$ cat config.mk
export PLATFORM = asap7
export DESIGN_NAME = sysid_reader
export DESIGN_NICKNAME = d
export VERILOG_FILES = /design/src/rtl/sysid_pkg.sv /design/src/rtl/sysid_reader.sv
export SDC_FILE = /design/constraint.sdc
export NUM_CORES = 1
export LEC_CHECK = 0
export BUFFER_PORTS_ARGS = -buffer_cell BUFx2_ASAP7_75t_R
export CAP_MARGIN = 20
export CELL_PAD_IN_SITES_DETAIL_PLACEMENT = 0
export CELL_PAD_IN_SITES_GLOBAL_PLACEMENT = 2
export CORE_AREA = 1 1 14.4 14.6
export CORNER = TC
export CTS_BUF_LIST = BUFx2_ASAP7_75t_R
export CTS_CLUSTER_SIZE = 24
export DETAILED_ROUTE_END_ITERATION = 16
export DIE_AREA = 0 0 15.4 15.6
export MAX_ROUTING_LAYER = M5
export PLACE_DENSITY = 0.9
export REMOVE_ABC_BUFFERS = 1
export SLEW_MARGIN = 10
export SYNTH_ARGS = -nofsm -noshare
export SYNTH_HDL_FRONTEND = slang
export SYNTH_SLANG_ARGS = --single-unit
$ cat constraint.sdc
# times in ps, capacitances in fF
create_clock -name clock -period 280 [get_ports clock]
set_input_delay 84 -clock clock [delete_from_list [all_inputs] [get_ports clock]]
set_output_delay 84 -clock clock [all_outputs]
set_load 0.5 [all_outputs]
$ cat src/rtl/sysid_pkg.sv
// Shared definitions for the system-ID reader: FSM state type, Avalon word
// addresses and the default expected ID/timestamp values.
package sysid_pkg;

  typedef enum logic [2:0] {
    ST_IDLE    = 3'd0,
    ST_ID_REQ  = 3'd1,
    ST_ID_WAIT = 3'd2,
    ST_TS_REQ  = 3'd3,
    ST_TS_WAIT = 3'd4,
    ST_FINISH  = 3'd5
  } sysid_state_e;

  localparam logic SYSID_ADDR_ID = 1'b0;
  localparam logic SYSID_ADDR_TS = 1'b1;

  localparam logic [31:0] SYSID_EXP_ID_DEFAULT = 32'd0;
  localparam logic [31:0] SYSID_EXP_TS_DEFAULT = 32'd1581777168;

  function automatic logic sysid_is_ts_state(input sysid_state_e st);
    return (st == ST_TS_REQ) || (st == ST_TS_WAIT);
  endfunction

endpackage

$ cat src/rtl/sysid_reader.sv
// Avalon-MM read master: reads sysid word 0 (ID) and word 1 (timestamp),
// compares them and latches pass/timeout. SYSID_READER_AUTOSTART_EN adds a boot-time start.
module sysid_reader
  import sysid_pkg::*;
#(
  parameter logic [31:0] EXP_ID      = SYSID_EXP_ID_DEFAULT,
  parameter logic [31:0] EXP_TS      = SYSID_EXP_TS_DEFAULT,
  parameter bit          CHECK_TS    = 1'b1,
  parameter int unsigned TIMEOUT_CYC = 255
) (
  input  logic        clock,
  input  logic        reset_n,
  input  logic        start,
  output logic        address,
  output logic        read,
  input  logic        waitrequest,
  input  logic [31:0] readdata,
  input  logic        readdatavalid,
  output logic        busy,
  output logic        done,
  output logic        pass,
  output logic        timeout,
  output logic [31:0] id_value,
  output logic [31:0] ts_value
);

  localparam logic [7:0] TMO_LAST = 8'(TIMEOUT_CYC - 1);

  sysid_state_e state_q, state_d;
  logic        read_q, read_d;
  logic        address_q, address_d;
  logic        busy_q, busy_d;
  logic        done_q, done_d;
  logic        pass_q, pass_d;
  logic        timeout_q, timeout_d;
  logic [31:0] id_q, id_d;
  logic [31:0] ts_q, ts_d;
  logic [7:0]  cnt_q, cnt_d;

  logic start_go;
  logic in_req;
  logic in_wait;
  logic is_ts;
  logic resp;

`ifdef SYSID_READER_AUTOSTART_EN
  // Set by reset, consumed by the first IDLE cycle afterwards.
  logic auto_q, auto_d;

  always_comb begin
    auto_d   = auto_q && (state_q != ST_IDLE);
    start_go = start || auto_q;
  end

  always_ff @(posedge clock) begin
    if (!reset_n) auto_q <= 1'b1;
    else          auto_q <= auto_d;
  end
`else
  always_comb start_go = start;
`endif

  always_comb begin
    in_req  = (state_q == ST_ID_REQ)  || (state_q == ST_TS_REQ);
    in_wait = (state_q == ST_ID_WAIT) || (state_q == ST_TS_WAIT);
    is_ts   = sysid_is_ts_state(state_q);
    // A response in the accept cycle counts as a zero-latency reply.
    resp    = (in_req && !waitrequest && readdatavalid) || (in_wait && readdatavalid);
  end

  always_comb begin
    state_d   = state_q;
    read_d    = read_q;
    address_d = address_q;
    busy_d    = busy_q;
    done_d    = 1'b0;
    pass_d    = pass_q;
    timeout_d = timeout_q;
    id_d      = id_q;
    ts_d      = ts_q;
    cnt_d     = cnt_q;

    unique case (state_q)
      ST_IDLE: begin
        if (start_go) begin
          state_d   = ST_ID_REQ;
          read_d    = 1'b1;
          address_d = SYSID_ADDR_ID;
          busy_d    = 1'b1;
          pass_d    = 1'b0;
          timeout_d = 1'b0;
          cnt_d     = '0;
        end
      end

      ST_ID_REQ, ST_ID_WAIT, ST_TS_REQ, ST_TS_WAIT: begin
        if (resp) begin
          if (is_ts) begin
            ts_d    = readdata;
            state_d = ST_FINISH;
            read_d  = 1'b0;
          end else begin
            id_d      = readdata;
            state_d   = ST_TS_REQ;
            read_d    = 1'b1;
            address_d = SYSID_ADDR_TS;
            cnt_d     = '0;
          end
        end else if (cnt_q == TMO_LAST) begin
          state_d   = ST_FINISH;
          read_d    = 1'b0;
          timeout_d = 1'b1;
          pass_d    = 1'b0;
        end else begin
          cnt_d = cnt_q + 8'd1;
          if (in_req && !waitrequest) begin
            state_d = is_ts ? ST_TS_WAIT : ST_ID_WAIT;
            read_d  = 1'b0;
          end
        end
      end

      ST_FINISH: begin
        state_d = ST_IDLE;
        busy_d  = 1'b0;
        done_d  = 1'b1;
        pass_d  = (id_q == EXP_ID) && (!CHECK_TS || (ts_q == EXP_TS)) && !timeout_q;
      end

      default: begin
        state_d = ST_IDLE;
        read_d  = 1'b0;
        busy_d  = 1'b0;
      end
    endcase
  end

  always_ff @(posedge clock) begin
    if (!reset_n) begin
      state_q   <= ST_IDLE;
      read_q    <= 1'b0;
      address_q <= SYSID_ADDR_ID;
      busy_q    <= 1'b0;
      done_q    <= 1'b0;
      pass_q    <= 1'b0;
      timeout_q <= 1'b0;
      id_q      <= '0;
      ts_q      <= '0;
      cnt_q     <= '0;
    end else begin
      state_q   <= state_d;
      read_q    <= read_d;
      address_q <= address_d;
      busy_q    <= busy_d;
      done_q    <= done_d;
      pass_q    <= pass_d;
      timeout_q <= timeout_d;
      id_q      <= id_d;
      ts_q      <= ts_d;
      cnt_q     <= cnt_d;
    end
  end

  assign read     = read_q;
  assign address  = address_q;
  assign busy     = busy_q;
  assign done     = done_q;
  assign pass     = pass_q;
  assign timeout  = timeout_q;
  assign id_value = id_q;
  assign ts_value = ts_q;

endmodule

# Word level (Yosys, flattened, before mapping)
# Cells that the tools add are included.
# Widths: inputs -> output; s select.
dict set report totals {
  inputBits 37
  out_inout_bits 70
  elab_cells 84
  reg_bits 81
}
dict set report op_classes {
  bitwise_logic 3
  addsub 1
  n_mux 30
  n_reduce_logical 25
  eq_ne 15
}
# op count
set ops {}
lappend ops {{$eq 32x31->1 const B} 1}
lappend ops {{$logic_not 32->1} 1}
lappend ops {{$mux 8} 4}
lappend ops {{$mux 3} 6}
lappend ops {{$pmux 8 s2} 1}
lappend ops {{$reduce_and 4->1} 4}
lappend ops {{$mux 1} 13}
lappend ops {{$ne 2x2->1 const B} 5}
lappend ops {{$reduce_and 3->1} 3}
lappend ops {{$add 8x1->8 const B} 1}
lappend ops {{$eq 8x8->1 const B} 1}
lappend ops {{$eq 3x2->1 const B} 2}
lappend ops {{$eq 3x3->1 const B} 2}
lappend ops {{$ne 3x3->1 const B} 2}
lappend ops {{$pmux 1 s2} 3}
lappend ops {{$pmux 1 s3} 2}
lappend ops {{$pmux 3 s2} 1}
lappend ops {{$logic_and 1x1->1} 5}
lappend ops {{$logic_or 1x1->1} 4}
lappend ops {{$ne 4x4->1 const B} 1}
lappend ops {{$reduce_and 2->1} 2}
lappend ops {{$reduce_or 4->1} 1}
lappend ops {{$eq 3x1->1 const B} 1}
lappend ops {{$logic_not 3->1} 1}
lappend ops {{4 further kinds} 7}

# Logic depth before layout (Yosys ltp)
dict set report depth {
  word_depth 7
  ltp_mapped 7
  ltp_nobuf 5
}

# Worst setup path after synthesis
# No wires, ideal clock.
dict set report synth_path {
  path_kind {register to register}
  startpoint {register state_q[2]}
  endpoint {register cnt_q[6]}
  t_required_ps 260.1
  setup_time_ps 19.9
  path_stages_with_launch 7
  slack_ps 4.3
  n_path_buf 1
  arrival_ps 255.8
  period_less_slack_ps 275.7
  path_cell_list {DFFHQNx1 INVx1 AND4x1 OR3x1 BUFx2 AND4x1 OA31x2}
}
dict set report synth_via {
  elab_chain_cells 7
  word_cells_on_any_way 20
  cone_classes {eq/ne: 7; mux: 2; reduce/logical: 11}
}
# item line
set synth_rtl {}
lappend synth_rtl {{start, declared} sysid_reader.sv:29} ;# sysid_state_e state_q, state_d;
lappend synth_rtl {{start signal, assigned} sysid_reader.sv:151} ;# state_q <= state_d;
lappend synth_rtl {{$eq 3x1->1 or $eq 3x2->1 (tied branches)} {sysid_reader.sv:64, sysid_reader.sv:83, sysid_pkg.sv:21}}
lappend synth_rtl {{$logic_or 1x1->1} sysid_reader.sv:64} ;# in_req = (state_q == ST_ID_REQ) || (state_q == ST_TS_REQ);
lappend synth_rtl {{$logic_and 1x1->1 (2 in a row)} sysid_reader.sv:68} ;# resp = (in_req && !waitrequest && readdatavalid) || (in_wait && readdatavalid);
lappend synth_rtl {{$logic_or 1x1->1} sysid_reader.sv:68}
lappend synth_rtl {{$ne 3x3->1 (no source line) or $mux 8 (tied branches)} -}
lappend synth_rtl {{$reduce_and 4->1 (no source line) or $pmux 8 s2 (tied branches)} -}
lappend synth_rtl {{end signal, assigned} sysid_reader.sv:160} ;# cnt_q <= cnt_d;
lappend synth_rtl {{end, declared} sysid_reader.sv:38} ;# logic [7:0] cnt_q, cnt_d;
# Several ways; a longest one is shown, not always the timed one.
# A chain may end at the register's enable or synchronous reset.

# Worst setup path in the final report
dict set report layout_path {
  startpoint {register state_q[2]}
  endpoint {register ts_q[25], in the netlist ts_value[25]}
}
dict set report layout_via {
  elab_chain_cells 6
  word_cells_on_any_way 13
  cone_classes {eq/ne: 4; reduce/logical: 9}
}
# item line
set layout_rtl {}
lappend layout_rtl {{$eq 3x1->1 or $eq 3x2->1 (tied branches)} {sysid_reader.sv:64, sysid_reader.sv:83, sysid_pkg.sv:21}}
lappend layout_rtl {{$logic_or 1x1->1} sysid_reader.sv:64}
lappend layout_rtl {{$logic_and 1x1->1 (2 in a row)} sysid_reader.sv:68}
lappend layout_rtl {{$logic_or 1x1->1} sysid_reader.sv:68}
lappend layout_rtl {{$reduce_and 3->1 (no source line) (*)} -}
lappend layout_rtl {{end signal, assigned} sysid_reader.sv:159} ;# ts_q <= ts_d;
lappend layout_rtl {{end, declared} sysid_reader.sv:37} ;# logic [31:0] ts_q, ts_d;
# Mark *: on every way between the ends. The rest lies on a longest branch, timed or not.

==> flow_summary.ini <==
[synthesis]
synth.most_common_cell = INVx1
ys_seq_elements = 81
ys.flop_type = DFFHQNx1
yosys.area.top_type = DFFHQNx1
syn-mean-instance-area_um2 = 0.128
synth_area_leaders = DFFHQNx1 (42%), OA211x2 (15%), INVx1 (6.6%), NAND2x1 (5.9%), OR2x2 (5.3%)
async_flop_share_pct = 0
syn_area_um2 = 55.9
yosys.cell_types.count = 32
postSynthCellCount = 437
yosys.area.top_type_share_pct = 42.2
synth_warnings = 1
synth_common_cells = INVx1 (85), DFFHQNx1 (81), OA211x2 (72), NAND2x1 (38), OR2x2 (34)
yosysSeqAreaShare_pct = 42.2

[layout]
drive_above_1_share_pct = 52.4
instances_no_fill = 665
syn2layout_area_growth_pct = 23.5
nFillCells = 907
fin_nets = 599
diodes = 0

[power_and_ir_drop]
power_frac_clock_pct = 13.6
vdd_drop_max_v = 0.00384
power_leakage_uw = 0.0700
power_switching_uw = 383
p_seq_share_pct = 42.3
combPwrFrac_pct = 44.1
switching_share_pct = 33.0
p_int_uw = 779
powerDensity_nw_per_um2 = 16800

[drt]
drt-vias-per-instance = 6.66
routedWlPerCell_um = 2.05
dr_wl_m4_um = 113
drc_errors = 0
drt_pre_antenna_iters = 3
dr_wl_m3_um = 610
dr.max_layer_used = M5
drt-m2-wl_um = 580
drt_iter0_markers = 98
totalWireLength_um = 1360
vias = 4430
ant_nets = 0

[cts]
clk_pin_slew_ps = 36
numCtsBuffers = 9
cts_tree = built
htree_levels = 3
clock_latency_ps = 69
root_buffer = BUFx2
clock_path_buffers = 2
cts.sinks = 81
hold_buffers = 0

[placed_design]
hpwl_um = 1000
io_buffers = 106
place_congestion = 0.573
dp.cells = 644

[floorplan]
ioPinCount = 107
initial_utilization_pct = 31.1
fp.dieH_um = 15.6
die_x_um = 15.4
rows = 50
core_area_um2 = 180
die-area_um2 = 240

[timing]
rsz0062_at_grt = true
relSlewSlack_pct = 68.0
max_freq_mhz = 3620
period_share_pct = 98.7
hold_viol_final = 0
whs_ps = 38.0
setup_viol = 0
slew_viol_final = 0
tightest_slew_ps = 102
skew_ps = 7.02
finalCriticalPeriod_ps = 276

[global_routing]
grt_pass1_wl_um = 2040
grt_util_all_layers_pct = 8.63
grt_overflow = 0
grt_pass1_vias = 4105
grt_start_max_net_pins = 81

[worst_setup_path]
crit_path_end_kind = flip-flop
crit_arrival_ps = 332
crit_type = flip-flop to flip-flop
cp_max_fo = 26
r2r-end = ts_value[25]
critPathLaunch = state_q[2]
worstPathRequired_ps = 336
reg2reg_slack_ps = 4
r2r-start = state_q[2]
cp-start-kind = flip-flop
worstSetupEndpoint = ts_value[25]
reg2reg_depth = 6

[hold_path]
worstHoldPathType = input port to flip-flop
holdPathStages = 2

[job]
maxCapViolCount = 0

[outcome]
outcome = finished clean
flip-flops by register name, indices dropped and copies added (netlist names):
register	cells
address	1
busy	1
cnt_q	8
done	1
id_value	32
pass	1
read	1
state_q	3
timeout	1
ts_value	32
repair_timing:
item,4_1_cts,5_1_grt
endpoints found under the setup margin,52,62
gates cloned,0,4
pin swaps,0,2
setup buffers,0,3
gates resized for setup,1,8
power by group through the flow:
| stage | combinational (µW) | clock, µW | sequential, µW |
|---|---|---|---|
| after global routing | 541 | 170 | 497 |
| after global placement | 498 | 0 | 509 |
| after floorplan | 317 | 0 | 509 |
| final | 513 | 158 | 492 |
| after detailed placement | 501 | 0 | 508 |
| after CTS | 503 | 159 | 491 |
worst max-delay path, cell delays in order (launching register included):
cell and delay, ps:
DFFHQNx2 82, XOR2x2 48, AND2x4 21, OAI22x1 21
BUFx6f 33, NAND2x1 18, OA211x2 28
cells by family (layout without fill, tap and decap cells):
kind of cell	Yosys count	after routing	synth area share (%)
xor gates and xnor gates	2	2	0.573
AOI/OAI and AO/OA	101	101	22.6
buffers and inverters	112	240	10.8
DFF	81	81	42.2
and+or+nand+nor	141	141	23.8
cell usage in the layout, fill, tap and decap left out, types with 2 or more instances in the layout:
cell / count
BUFx6f: 11
INVx2: 5
OA31x2: 8
AND3x1: 11
BUFx3: 19
DFFHQNx2: 2
AOI21x1: 3
OR3x1: 5
NAND3x1: 2
AND2x2: 9
AND4x1: 21
AND5x1: 11
DFFHQNx1: 79
INVx1: 83
OR4x1: 3
AO32x1: 3
OA21x2: 9
NAND2x1: 38
NOR2x1: 4
BUFx2: 118
OR2x2: 34
OA211x2: 72
worst min-delay path by stage:
stage,from,endpoint,slack (ps)
after floorplan,pass,pass,66
after global placement,pass,pass,67
after detailed placement,pass,pass,68
after CTS,reset_n,done,34
after global routing,reset_n,done,32
final,reset_n,done,38
area by class of cell:
type | instances | area [µm²] | area share [%]
Sequential cell | 81 | 23.6 | 34.2
Clock buffer | 10 | 0.729 | 1.05
Timing Repair Buffer | 140 | 11.5 | 16.6
Clock inverter | 4 | 0.277 | 0.401
Tap cell | 100 | 2.92 | 4.22
Multi-Input combinational cell | 244 | 26.3 | 38.0
Inverter | 86 | 3.81 | 5.51
routing by layer:
| metal | vias up | global-route usage [%] |
|---|---|---|
| M1 | 1742 | - |
| M2 | 2347 | 15.5 |
| M3 | 272 | 12.4 |
| M4 | 69 | 2.29 |
| M5 | 0 | 2.31 |
| M6 | 0 | - |
| M7 | - | - |
stage by stage:
stage                     util [%]  total power [µW]  cell area, µm²  setup WS, ps  TNS (ps)
after floorplan                  -               827            53.7          -163     -8384
after global placement        37.4              1010            67.3         -15.2      -545
after detailed placement      37.4              1010            67.3         -16.3      -670
after CTS                     38.0              1150            68.3         0.873         0
after global routing          38.4              1210            69.1        -0.861     -1.44
final                         38.4              1160            69.1          3.67         0
Power figures use the tool's default switching activity.
